**config.mk**
```make
export PLATFORM = asap7
export DESIGN_NAME = store_split
export DESIGN_NICKNAME = d
export VERILOG_FILES = /design/src/rtl/store_split.sv
export SDC_FILE = /design/constraint.sdc
export NUM_CORES = 1
export LEC_CHECK = 0
export ABC_AREA = 0
export BUFFER_PORTS_ARGS = -buffer_cell BUFx2_ASAP7_75t_R
export CAP_MARGIN = 30
export CORE_ASPECT_RATIO = 2
export CORE_MARGIN = 1
export CORE_UTILIZATION = 60
export CORNER = WC
export CTS_BUF_LIST = BUFx2_ASAP7_75t_R
export DETAILED_ROUTE_END_ITERATION = 8
export GPL_TIMING_DRIVEN = 0
export PLACE_DENSITY = 0.95
export RECOVER_POWER = 25
export SETUP_SLACK_MARGIN = 40.0
export SYNTH_ARGS = -nofsm -noshare
export SYNTH_HDL_FRONTEND = slang
export SYNTH_SLANG_ARGS = --single-unit
```
**constraint.sdc**
```tcl
# times in ps, capacitances in fF
create_clock -name clk -period 1050 [get_ports clk]
set_input_delay 52.5 -clock clk [delete_from_list [all_inputs] [get_ports clk]]
set_output_delay 52.5 -clock clk [all_outputs]
set_load 5 [all_outputs]
```
**src/rtl/store_split.sv**
```systemverilog
// Store beat generator: turns one store request into one or two word-aligned
// write beats with byte enables; word-crossing stores go low word first.
module store_split #(
  parameter int ADDR_W = 32
) (
  input  logic              clk,
  input  logic              rst_n,
  input  logic              req_valid,
  output logic              req_ready,
  input  logic [4:0]        opcode,
  input  logic [ADDR_W-1:0] addr,
  input  logic [31:0]       data,
  output logic              mem_we,
  output logic [ADDR_W-1:0] mem_addr,
  output logic [31:0]       mem_wdata,
  output logic [3:0]        mem_be,
  input  logic              mem_ready,
  output logic              busy,
  output logic              misaligned,
  output logic              done,
  output logic [1:0]        state_dbg
);

  // Handshakes: a request transfers when req_valid && req_ready; a beat transfers
  // when mem_we && mem_ready, and until then mem_addr/mem_be/mem_wdata hold still.

  typedef enum logic [1:0] {
    S_IDLE  = 2'd0,
    S_BEAT0 = 2'd1,
    S_BEAT1 = 2'd2
  } state_e;

  state_e              state_q, state_d;
  logic                mem_we_q, mem_we_d;
  logic [ADDR_W-1:0]   mem_addr_q, mem_addr_d;
  logic [31:0]         mem_wdata_q, mem_wdata_d;
  logic [3:0]          mem_be_q, mem_be_d;
  logic [31:0]         hi_wdata_q, hi_wdata_d;
  logic [3:0]          hi_be_q, hi_be_d;
  logic                busy_q, busy_d;
  logic                misaligned_q, misaligned_d;
  logic                done_q, done_d;

  logic                is_store;
  logic [3:0]          size_mask;
  logic [31:0]         data_masked;
  logic [1:0]          off;
  logic [7:0]          en_full;
  logic [63:0]         lane_data;
  logic [ADDR_W-1:0]   base;
  logic                accept;

  always_comb begin
    is_store    = 1'b1;
    size_mask   = 4'b0000;
    data_masked = 32'd0;
    case (opcode)
      5'd3, 5'd4, 5'd5: begin
        size_mask   = 4'b1111;
        data_masked = data;
      end
      5'd6, 5'd7, 5'd8: begin
        size_mask   = 4'b0011;
        data_masked = {16'd0, data[15:0]};
      end
      5'd9, 5'd10, 5'd11: begin
        size_mask   = 4'b0001;
        data_masked = {24'd0, data[7:0]};
      end
      default: is_store = 1'b0;
    endcase
    off       = addr[1:0];
    en_full   = {4'b0000, size_mask} << off;
    lane_data = {32'd0, data_masked} << {off, 3'b000};
    base      = {addr[ADDR_W-1:2], 2'b00};
  end

  assign req_ready = (state_q == S_IDLE);
  assign accept    = req_valid && req_ready;

  always_comb begin
    state_d      = state_q;
    mem_we_d     = mem_we_q;
    mem_addr_d   = mem_addr_q;
    mem_wdata_d  = mem_wdata_q;
    mem_be_d     = mem_be_q;
    hi_wdata_d   = hi_wdata_q;
    hi_be_d      = hi_be_q;
    busy_d       = busy_q;
    misaligned_d = misaligned_q;
    done_d       = 1'b0;
    case (state_q)
      S_IDLE: begin
        // Non-store opcodes are consumed silently and leave no trace.
        if (accept && is_store) begin
          state_d      = S_BEAT0;
          mem_we_d     = 1'b1;
          mem_addr_d   = base;
          mem_be_d     = en_full[3:0];
          mem_wdata_d  = lane_data[31:0];
          hi_be_d      = en_full[7:4];
          hi_wdata_d   = lane_data[63:32];
          busy_d       = 1'b1;
          misaligned_d = (en_full[7:4] != 4'b0000);
        end
      end
      S_BEAT0: begin
        if (mem_ready) begin
          if (misaligned_q) begin
            state_d     = S_BEAT1;
            mem_addr_d  = mem_addr_q + ADDR_W'(4);
            mem_be_d    = hi_be_q;
            mem_wdata_d = hi_wdata_q;
          end else begin
            state_d      = S_IDLE;
            mem_we_d     = 1'b0;
            mem_addr_d   = '0;
            mem_be_d     = 4'b0000;
            mem_wdata_d  = 32'd0;
            busy_d       = 1'b0;
            misaligned_d = 1'b0;
            done_d       = 1'b1;
          end
        end
      end
      S_BEAT1: begin
        if (mem_ready) begin
          state_d      = S_IDLE;
          mem_we_d     = 1'b0;
          mem_addr_d   = '0;
          mem_be_d     = 4'b0000;
          mem_wdata_d  = 32'd0;
          busy_d       = 1'b0;
          misaligned_d = 1'b0;
          done_d       = 1'b1;
        end
      end
      default: begin
        state_d      = S_IDLE;
        mem_we_d     = 1'b0;
        busy_d       = 1'b0;
        misaligned_d = 1'b0;
      end
    endcase
  end

  always_ff @(posedge clk) begin
    if (!rst_n) begin
      state_q      <= S_IDLE;
      mem_we_q     <= 1'b0;
      mem_addr_q   <= '0;
      mem_wdata_q  <= 32'd0;
      mem_be_q     <= 4'b0000;
      hi_wdata_q   <= 32'd0;
      hi_be_q      <= 4'b0000;
      busy_q       <= 1'b0;
      misaligned_q <= 1'b0;
      done_q       <= 1'b0;
    end else begin
      state_q      <= state_d;
      mem_we_q     <= mem_we_d;
      mem_addr_q   <= mem_addr_d;
      mem_wdata_q  <= mem_wdata_d;
      mem_be_q     <= mem_be_d;
      hi_wdata_q   <= hi_wdata_d;
      hi_be_q      <= hi_be_d;
      busy_q       <= busy_d;
      misaligned_q <= misaligned_d;
      done_q       <= done_d;
    end
  end

  assign mem_we     = mem_we_q;
  assign mem_addr   = mem_addr_q;
  assign mem_wdata  = mem_wdata_q;
  assign mem_be     = mem_be_q;
  assign busy       = busy_q;
  assign misaligned = misaligned_q;
  assign done       = done_q;
  assign state_dbg  = state_q;

endmodule

```
==> impl_metrics.env, run 1 <==
export IMPL_status="finished clean"
export IMPL_critPathKind="flip-flop to flip-flop"
export IMPL_syn_area_um2=83.2
export IMPL_routedLengthm2_um=597
export IMPL_grt_overflow=0
export IMPL_grt_pass1_wl_um=3460
export IMPL_switching_share=0.322
export IMPL_max_freq_ghz=1.63
export IMPL_synthArstFlopShare=0
export IMPL_io_pins=148
export IMPL_dr_pass1_iters=5
export IMPL_tightest_slew_ps=106
export IMPL_rows=61
export IMPL_ys_warn_count=1
export IMPL_m4_usage=0.0325
export IMPL_diodes=0
export IMPL_cts_tree="built"
export IMPL_die_h_um=18.7
export IMPL_numCtsBuffers=9
export IMPL_power_density_nw_per_um2=1880
export IMPL_cp_slowest_cell="DFFHQNx1"
export IMPL_grt_usage=0.142
export IMPL_dr_wl_m3_um=1270
export IMPL_fp_coreArea_um2=136
export IMPL_hold_path_class="primary input to flip-flop"
export IMPL_areaGrowthSynthToFinish_pct=20.5
export IMPL_synth_cell_type_count=34
export IMPL_rsz0062_at_grt="false"
export IMPL_seq_area_frac_synth=0.343
export IMPL_synthFlopType="DFFHQNx1"
export IMPL_cap_viol_max_count=0
export IMPL_vias=7698
export IMPL_path_clk_slew_ps=80
export IMPL_start_kind="flip-flop"
export IMPL_peakVddDrop_v=0.000623
export IMPL_p_sw_uw=60.8
export IMPL_clockPowerShare=0.215
export IMPL_path_cells="OR5x2, OR4x2, OR5x1, BUFx6f, OR4x2, AOI21x1, OA211x2, BUFx6f"
export IMPL_cp_num_buf_inv=2
export IMPL_worstSetupPathDepth=8
export IMPL_intPower_uw=126
export IMPL_synth_seq_cells=98
export IMPL_layout_commonest_cell="BUFx2"
export IMPL_yosys_area_top_type_share=0.343
export IMPL_setup_violations=0
export IMPL_cp_data_required_time_ps=1138
export IMPL_reg2reg_depth=8
export IMPL_drt_drc_violations_left=0
export IMPL_period_share=0.584
export IMPL_pwr_share_seq=0.506
export IMPL_yosys_top_cells_area="DFFHQNx1 (34%), BUFx2 (9.1%), AO221x1 (8.1%)"
export IMPL_first_iter_violations=294
export IMPL_skew_ps=13.9
export IMPL_htreeDepth=3
export IMPL_grtUsagem3=0.346
export IMPL_syn_area_per_cell_um2=0.119
export IMPL_grt_max_degree=17
export IMPL_layout_cells_most_common_list="BUFx2 (282), INVx1 (113), DFFHQNx1 (98)"
export IMPL_insertion_delay_ps=111
export IMPL_yosys_area_top_type="DFFHQNx1"
export IMPL_critPathCaptureType="flip-flop"
export IMPL_synth_cells=700
export IMPL_nNetsFinal=953
export IMPL_grt_pass1_vias=7124
export IMPL_routed_wl_um=2320
export IMPL_setup_tns_ps=0
export IMPL_hpwlAfterDp_um=1840
export IMPL_cts_setup_buffers=0
export IMPL_m2_usage=0.240
export IMPL_arrival_ps=701
export IMPL_die_x_um=10.3
export IMPL_dieArea_um2=193
export IMPL_utilization=0.737
export IMPL_io_buffers=144
export IMPL_final_hold_viol_count=0
export IMPL_path_max_fanout=6
export IMPL_nFillCells=705
export IMPL_slew_headroom=0.668
export IMPL_route_m4_wl_um=288
export IMPL_pwr_share_comb=0.278
export IMPL_clockRootBuffer="BUFx2"
export IMPL_clockBufferDepth=2
export IMPL_leakagePower_uw=1.31
export IMPL_critPathMaxStageDelay_ps=111
export IMPL_slew_violations=0
export IMPL_ant_nets=0
export IMPL_via_per_inst=7.64
export IMPL_crit_family="simple AND/OR/NAND/NOR gates"
export IMPL_detail_route_wl_per_cell_um=2.31
export IMPL_clock_sinks=98
export IMPL_top_usage_layer="M3"
export IMPL_min_path_cells=4
export IMPL_min_period_ps=613
export IMPL_gp_congestion=0.586
export IMPL_drive_gt1_frac=0.479
export IMPL_initial_core_util=0.612
## metal layers
layer  share of wire  up-vias
M1                 -     2812
M2              0.26     3876
M3              0.55      838
M4              0.12      172
M5             0.071        0
M6                 0        0
M7                 0        -
## kinds of logic after synthesis
logic type                share of synthesized area
AOI/OAI and AO/OA                             0.340
xor gates and xnor gates                    0.00385
buffers and inverters                         0.164
DFF                                           0.343
other                                      0.000525
and+or+nand+nor                               0.149
## synthesized netlist by cell type, drive strengths merged, types with 20 or more instances
| library cell | count |
|---|---|
| DFFHQN | 98 |
| BUF | 113 |
| INV | 113 |
| OA21 | 27 |
| OA211 | 48 |
| AO21 | 42 |
| AND3 | 27 |
| AO221 | 46 |
| AND2 | 39 |
| NOR2 | 20 |
| AO32 | 44 |
## worst paths after layout
path,from,end,slack (ps)
setup / recovery,mem_addr[5],mem_addr[25],437
setup reg to reg,mem_addr[5],mem_addr[25],437
hold reg to reg,hi_wdata_q[8],hi_wdata_q[8],98
hold / removal,addr[20],mem_addr[20],10
## final cells by class
type,instances,area [um^2],share of cell area
buffer,113,8.69,0.0866
clock buffer,10,0.729,0.00727
clock inverter,6,0.510,0.00509
inverter,113,4.94,0.0493
multi-input combinational,375,41.0,0.409
sequential,98,28.6,0.285
tap,122,3.56,0.0355
tie,2,0.0875,0.000872
timing repair buffer,168,12.2,0.122
## power groups by stage
stage	combinational, uW	clock [uW]	sequential (uW)
final	52.5	40.6	95.4
after global routing	54.0	43.0	95.7
after CTS	51.7	40.3	95.4
after detailed placement	50.6	0	99.0
after global placement	50.2	0	98.9
after floorplan	36.5	0	98.6
## registers in the layout, summed over array words and instances (netlist names)
register,cells
mem_addr,30
mem_wdata,32
done,1
hi_be_q,3
state_dbg,2
mem_be,4
busy,1
misaligned,1
hi_wdata_q,24
## worst min-delay path, stage by stage
cell	delay (ps)
BUFx2	23
BUFx2	28
AO21x1	30
AND3x1	23
## stage by stage
stage                     cells  instance area (um^2)  power (uW)  hold slack (ps)  setup WS [ps]
after floorplan             701                  83.3         135             66.2            485
after detailed placement    967                  97.3         150             98.1            462
final                      1007                   100         189             9.71            437
after CTS                  1003                   100         187             1.55            445
after global routing       1007                   100         193             3.49            432
after global placement      967                  97.3         149             96.0            465
## repair_timing
item / CTS / global route
endpoints found under the hold margin: 21 / 5
gates resized for setup: 0 / 0
hold buffers: 20 / 4
Note: power is estimated with default switching activity, not from simulation.
==> run 2: changes to the inputs <==
CORE_UTILIZATION = 51   (was 60)
PLACE_DENSITY = 0.89   (was 0.95)
clock period = 511 ps   (was 1050 ps; I/O delays follow)
==> impl_metrics.env, run 2 (same netlist as run 1, synthesis figures left out) <==
export IMPL_clock_sinks=98
export IMPL_r2r_end="mem_addr[25]"
export IMPL_cp_data_required_time_ps=601
export IMPL_path_clk_slew_ps=73
export IMPL_grt_pass1_vias=7562
export IMPL_min_path_cells=5
export IMPL_io_pins=148
export IMPL_die_x_um=11.0
export IMPL_period_share=1.11
export IMPL_start_kind="flip-flop"
export IMPL_rrSetupSlack_ps=-56
export IMPL_hold_path_class="primary input to flip-flop"
export IMPL_diodes=0
export IMPL_critPathCapture="mem_addr[25]"
export IMPL_setup_tns_ps=-485
export IMPL_hpwlAfterDp_um=1900
export IMPL_layout_commonest_cell="BUFx2"
export IMPL_slew_headroom=0.672
export IMPL_power_density_nw_per_um2=3630
export IMPL_slew_violations=0
export IMPL_min_period_ps=567
export IMPL_insertion_delay_ps=112
export IMPL_fp_coreArea_um2=160
export IMPL_holdWs_ps=7.34
export IMPL_skew_ps=14.5
export IMPL_rsz0062_at_grt="true"
export IMPL_finalInstanceArea_um2=110
export IMPL_path_max_fanout=4
export IMPL_gp_congestion=0.583
export IMPL_initial_core_util=0.521
export IMPL_nFillCells=705
export IMPL_grt_max_degree=17
export IMPL_leakagePower_uw=1.54
export IMPL_placed_cell_area_um2=97.9
export IMPL_setup_violations=24
export IMPL_failed_checks="negative setup slack"
export IMPL_critPathCaptureType="flip-flop"
export IMPL_largest_register_ffs=32
export IMPL_clockRootBuffer="BUFx2"
export IMPL_clockBufferDepth=2
export IMPL_peakVddDrop_v=0.00135
export IMPL_tightest_slew_ps=105
export IMPL_drive_gt1_frac=0.539
export IMPL_grt_overflow=0
export IMPL_drt_drc_violations_left=0
export IMPL_grt_usage=0.136
export IMPL_layout_cells_most_common_list="BUFx2 (301), INVx1 (110), DFFHQNx1 (98)"
export IMPL_max_freq_ghz=1.76
export IMPL_arrival_ps=658
export IMPL_htreeDepth=3
export IMPL_numCtsBuffers=9
export IMPL_areaGrowthSynthToFinish_pct=32.5
export IMPL_detail_route_wl_per_cell_um=2.37
export IMPL_pre_cts_slack_ps=-74.9
export IMPL_grt_pass1_wl_um=3780
export IMPL_first_iter_violations=230
export IMPL_final_setup_worst_slack_ps=-56.1
export IMPL_nNetsFinal=1041
export IMPL_die_h_um=20.1
export IMPL_reg2reg_depth=8
export IMPL_utilization=0.690
export IMPL_dr_pass1_iters=4
export IMPL_io_buffers=144
export IMPL_cts_tree="built"
export IMPL_routed_wl_um=2620
export IMPL_via_per_inst=7.47
export IMPL_cap_viol_max_count=0
export IMPL_status="complete, but fails checks"
export IMPL_rows=66
export IMPL_dieArea_um2=221
export IMPL_crit_start="mem_addr[6]"
export IMPL_vias=8249
export IMPL_critPathKind="flip-flop to flip-flop"
export IMPL_final_hold_viol_count=0
export IMPL_ant_nets=0
export IMPL_reg2reg_from="mem_addr[6]"
-- run 2: cell count changes in the layout (fill, tap and decap cells not counted), moves of 4 or more --
cell | previous run | this run
BUFx3 | 2 | 49
BUFx2 | 282 | 301
BUFx4f | 0 | 5
BUFx6f | 4 | 18
AND2x2 | 39 | 35
AND2x4 | 0 | 4
-- run 2: layout make-up --
type                    instances  area, um^2  area share
well taps                     132        3.85      0.0349
flip-flops and latches         98        28.6       0.259
plain buffers                 113        9.75      0.0885
inverters                     113        5.00      0.0454
tie cells                       2      0.0875    0.000793
repair buffers                255        19.6       0.178
clock inverters                 7       0.539     0.00489
multi-input cells             376        42.2       0.382
clock buffers                   9       0.656     0.00595
-- run 2: worst min-delay path by stage --
| stage | startpoint | to | slack [ps] |
|---|---|---|---|
| CTS | data[26] | hi_wdata_q[2] | 0.6 |
| finish | addr[30] | mem_addr[30] | 7 |
| global route | addr[30] | mem_addr[30] | 1 |
| detailed placement | data[24] | hi_wdata_q[0] | 73 |
| floorplan | data[24] | hi_wdata_q[0] | 39 |
| global placement | data[24] | hi_wdata_q[0] | 72 |
-- run 2: worst max-delay path: stages, from the launching register on --
cell	delay, ps
DFFHQNx1	95
OR5x2	95
OR4x2	78
OR5x1	87
BUFx6f	36
OR4x2	71
AOI21x1	17
OA211x2	44
BUFx6f	23
-- run 2: metrics by stage --
step           instances  total power, uW
6_report            1105              400
4_1_cts             1083              393
3_3_place_gp         977              306
2_1_floorplan        701              277
5_1_grt             1105              408
3_5_place_dp         977              307
-- run 2: power by group --
| group | switching (uW) | internal (uW) | total [uW] |
|---|---|---|---|
| clock network | 62.8 | 19.4 | 82.2 |
| registers | 4.61 | 191 | 196 |
| logic | 62.2 | 58.6 | 122 |
| total | 130 | 269 | 400 |
-- run 2: repair_timing --
item                                    CTS  global route
resized for setup                        58            38
endpoints found under the setup margin   73            70
pin swaps                                24            20
hold endpoints to repair                 40             5
hold buffers                             61             6
gates cloned                              3             2
setup buffers                            26            14
-- run 2: per-layer routing --
layer / vias up / routed length (um) / GRT usage
M5: 0 / 184 / 0.0641
M4: 181 / 333 / 0.0330
M7: - / 0 / 0
M6: 0 / 0 / 0
M3: 838 / 1450 / 0.329
M1: 2988 / - / -
M2: 4242 / 644 / 0.228
==> run 3: changes to the inputs <==
BUFFER_PORTS_ARGS = unset   (was -buffer_cell BUFx2_ASAP7_75t_R)
CORE_UTILIZATION = 59   (was 51)
DONT_BUFFER_PORTS = 1   (was unset)
PLACE_DENSITY = unset   (was 0.89)
PLACE_DENSITY_LB_ADDON = 0.15   (was unset)
==> impl_metrics.env, run 3 (same netlist as run 1, synthesis figures left out) <==
export IMPL_status="complete, but fails checks"
export IMPL_failed_checks="negative setup slack"
export IMPL_reg2reg_depth=8
export IMPL_critPathMaxStageDelay_ps=98
export IMPL_crit_family="simple AND/OR/NAND/NOR gates"
export IMPL_die_h_um=18.8
export IMPL_min_path_cells=4
export IMPL_ant_nets=0
export IMPL_path_cells="OR5x2, OR4x2, OR5x1, BUFx6f, OR4x2, AOI21x1, OA211x2, BUFx6f"
export IMPL_clock_sinks=98
export IMPL_start_kind="flip-flop"
export IMPL_intPower_uw=264
export IMPL_p_sw_uw=127
export IMPL_multi_input_area_um2=41.8
export IMPL_setup_tns_ps=-464
export IMPL_cp_data_required_time_ps=599
export IMPL_clockRootBuffer="BUFx2"
export IMPL_htreeDepth=3
export IMPL_r2r_end="mem_addr[25]"
export IMPL_grt_max_degree=17
export IMPL_path_max_fanout=4
export IMPL_finalNonFillerCells=1017
export IMPL_die_x_um=10.4
export IMPL_pwr_share_comb=0.295
export IMPL_fp_coreArea_um2=138
export IMPL_route_m4_wl_um=362
export IMPL_dr_wl_m3_um=1470
export IMPL_final_setup_worst_slack_ps=-41.4
export IMPL_cap_viol_max_count=0
export IMPL_layout_commonest_cell="BUFx2"
export IMPL_critPathKind="flip-flop to flip-flop"
export IMPL_areaGrowthSynthToFinish_pct=26.6
export IMPL_grt_usage=0.161
export IMPL_rows=61
export IMPL_cp_num_buf_inv=2
export IMPL_peakVddDrop_v=0.00141
export IMPL_hold_end="hi_wdata_q[6]"
export IMPL_min_period_ps=552
export IMPL_grt_overflow=0
export IMPL_reg2reg_from="mem_addr[5]"
export IMPL_clockBufferDepth=2
export IMPL_tightest_slew_ps=119
export IMPL_io_pins=148
export IMPL_numCtsBuffers=9
export IMPL_initial_core_util=0.604
export IMPL_leakagePower_uw=1.45
export IMPL_critPathCaptureType="flip-flop"
export IMPL_diodes=0
export IMPL_cp_slowest_cell="DFFHQNx1"
export IMPL_holdWs_ps=7.55
export IMPL_detail_route_wl_per_cell_um=2.67
export IMPL_setup_violations=30
export IMPL_grt_pass1_vias=7434
export IMPL_arrival_ps=640
export IMPL_switching_share=0.323
export IMPL_drt_drc_violations_left=0
export IMPL_pwr_share_seq=0.497
export IMPL_insertion_delay_ps=109
export IMPL_hpwlAfterDp_um=1900
export IMPL_dr_pass1_iters=4
export IMPL_power_density_nw_per_um2=3730
export IMPL_utilization=0.764
export IMPL_first_iter_violations=290
export IMPL_skew_ps=12.9
export IMPL_routedLengthm2_um=661
export IMPL_seq_area_um2=28.6
export IMPL_cts_tree="built"
export IMPL_routed_wl_um=2710
export IMPL_io_buffers=0
export IMPL_via_per_inst=7.89
export IMPL_hold_path_class="primary input to flip-flop"
export IMPL_period_share=1.08
export IMPL_p_total_uw=393
export IMPL_slew_violations=0
export IMPL_clockPowerShare=0.208
export IMPL_path_clk_slew_ps=79
export IMPL_final_hold_viol_count=0
export IMPL_nFillCells=657
export IMPL_max_freq_ghz=1.81
export IMPL_rsz0062_at_grt="true"
export IMPL_slew_headroom=0.628
export IMPL_nNetsFinal=963
export IMPL_vias=8027
export IMPL_dieArea_um2=195
export IMPL_largest_register_ffs=32
export IMPL_gp_congestion=0.597
export IMPL_hp_start="rst_n"
export IMPL_layout_cells_most_common_list="BUFx2 (197), INVx1 (111), DFFHQNx1 (98)"
export IMPL_dp_cells=823
export IMPL_rrSetupSlack_ps=-41
export IMPL_drive_gt1_frac=0.496
export IMPL_grt_pass1_wl_um=3910
==> run 3: worst max path at each step <==
| stage | from | to | slack, ps | cells past startpoint |
|---|---|---|---|---|
| detailed placement | mem_addr[5] | mem_addr[25] | -73 | 8 |
| floorplan | mem_addr[5] | mem_addr[25] | -52 | 8 |
| finish | mem_addr[5] | mem_addr[25] | -41 | 8 |
| global route | mem_addr[5] | mem_addr[25] | -48 | 8 |
| CTS | mem_addr[6] | mem_addr[25] | -41 | 8 |
| global placement | mem_addr[5] | mem_addr[25] | -70 | 8 |
==> run 3: what timing repair did <==
| item | CTS | global route |
|---|---|---|
| cloned | 4 | 3 |
| resized for setup | 89 | 42 |
| endpoints found under the setup margin | 83 | 77 |
| hold buffers | 134 | 5 |
| setup buffers | 22 | 11 |
| endpoints found under the hold margin | 69 | 11 |
| pin swaps | 15 | 25 |
==> run 3: through the flow <==
| stage | setup slack (ps) | area, um^2 |
|---|---|---|
| finish | -41.4 | 105 |
| floorplan | -52.2 | 83.5 |
| global placement | -69.7 | 87.1 |
| global route | -47.6 | 105 |
| detailed placement | -72.8 | 87.1 |
| CTS | -40.6 | 103 |
==> run 3: routing by layer <==
layer / part of all wire / track usage
M2: 0.24 / 0.257
M3: 0.54 / 0.387
M4: 0.13 / 0.0571
M5: 0.075 / 0.0686
M6: 0.00074 / 0.000964
M7: 0.0052 / 0.00799
==> run 3: cell type report <==
| cell class | count | area share |
|---|---|---|
| timing repair buffer | 177 | 0.136 |
| clock inverter | 7 | 0.00706 |
| tap | 122 | 0.0338 |
| multi-input combinational | 376 | 0.397 |
| buffer | 113 | 0.100 |
| clock buffer | 9 | 0.00623 |
| sequential | 98 | 0.271 |
| inverter | 113 | 0.0473 |
| tie | 2 | 0.000830 |
==> run 3: power groups by stage <==
stage | combinational, uW | clock [uW] | sequential (uW)
floorplan | 74.6 | 0 | 202
global placement | 85.0 | 0 | 203
detailed placement | 85.9 | 0 | 203
CTS | 109 | 81.2 | 195
global route | 119 | 86.0 | 196
finish | 116 | 81.9 | 195
==> run 3: worst min-delay path, stage by stage <==
cell and delay (ps):
BUFx2 25, AND2x4 37, AND3x1 29, AO221x1 32
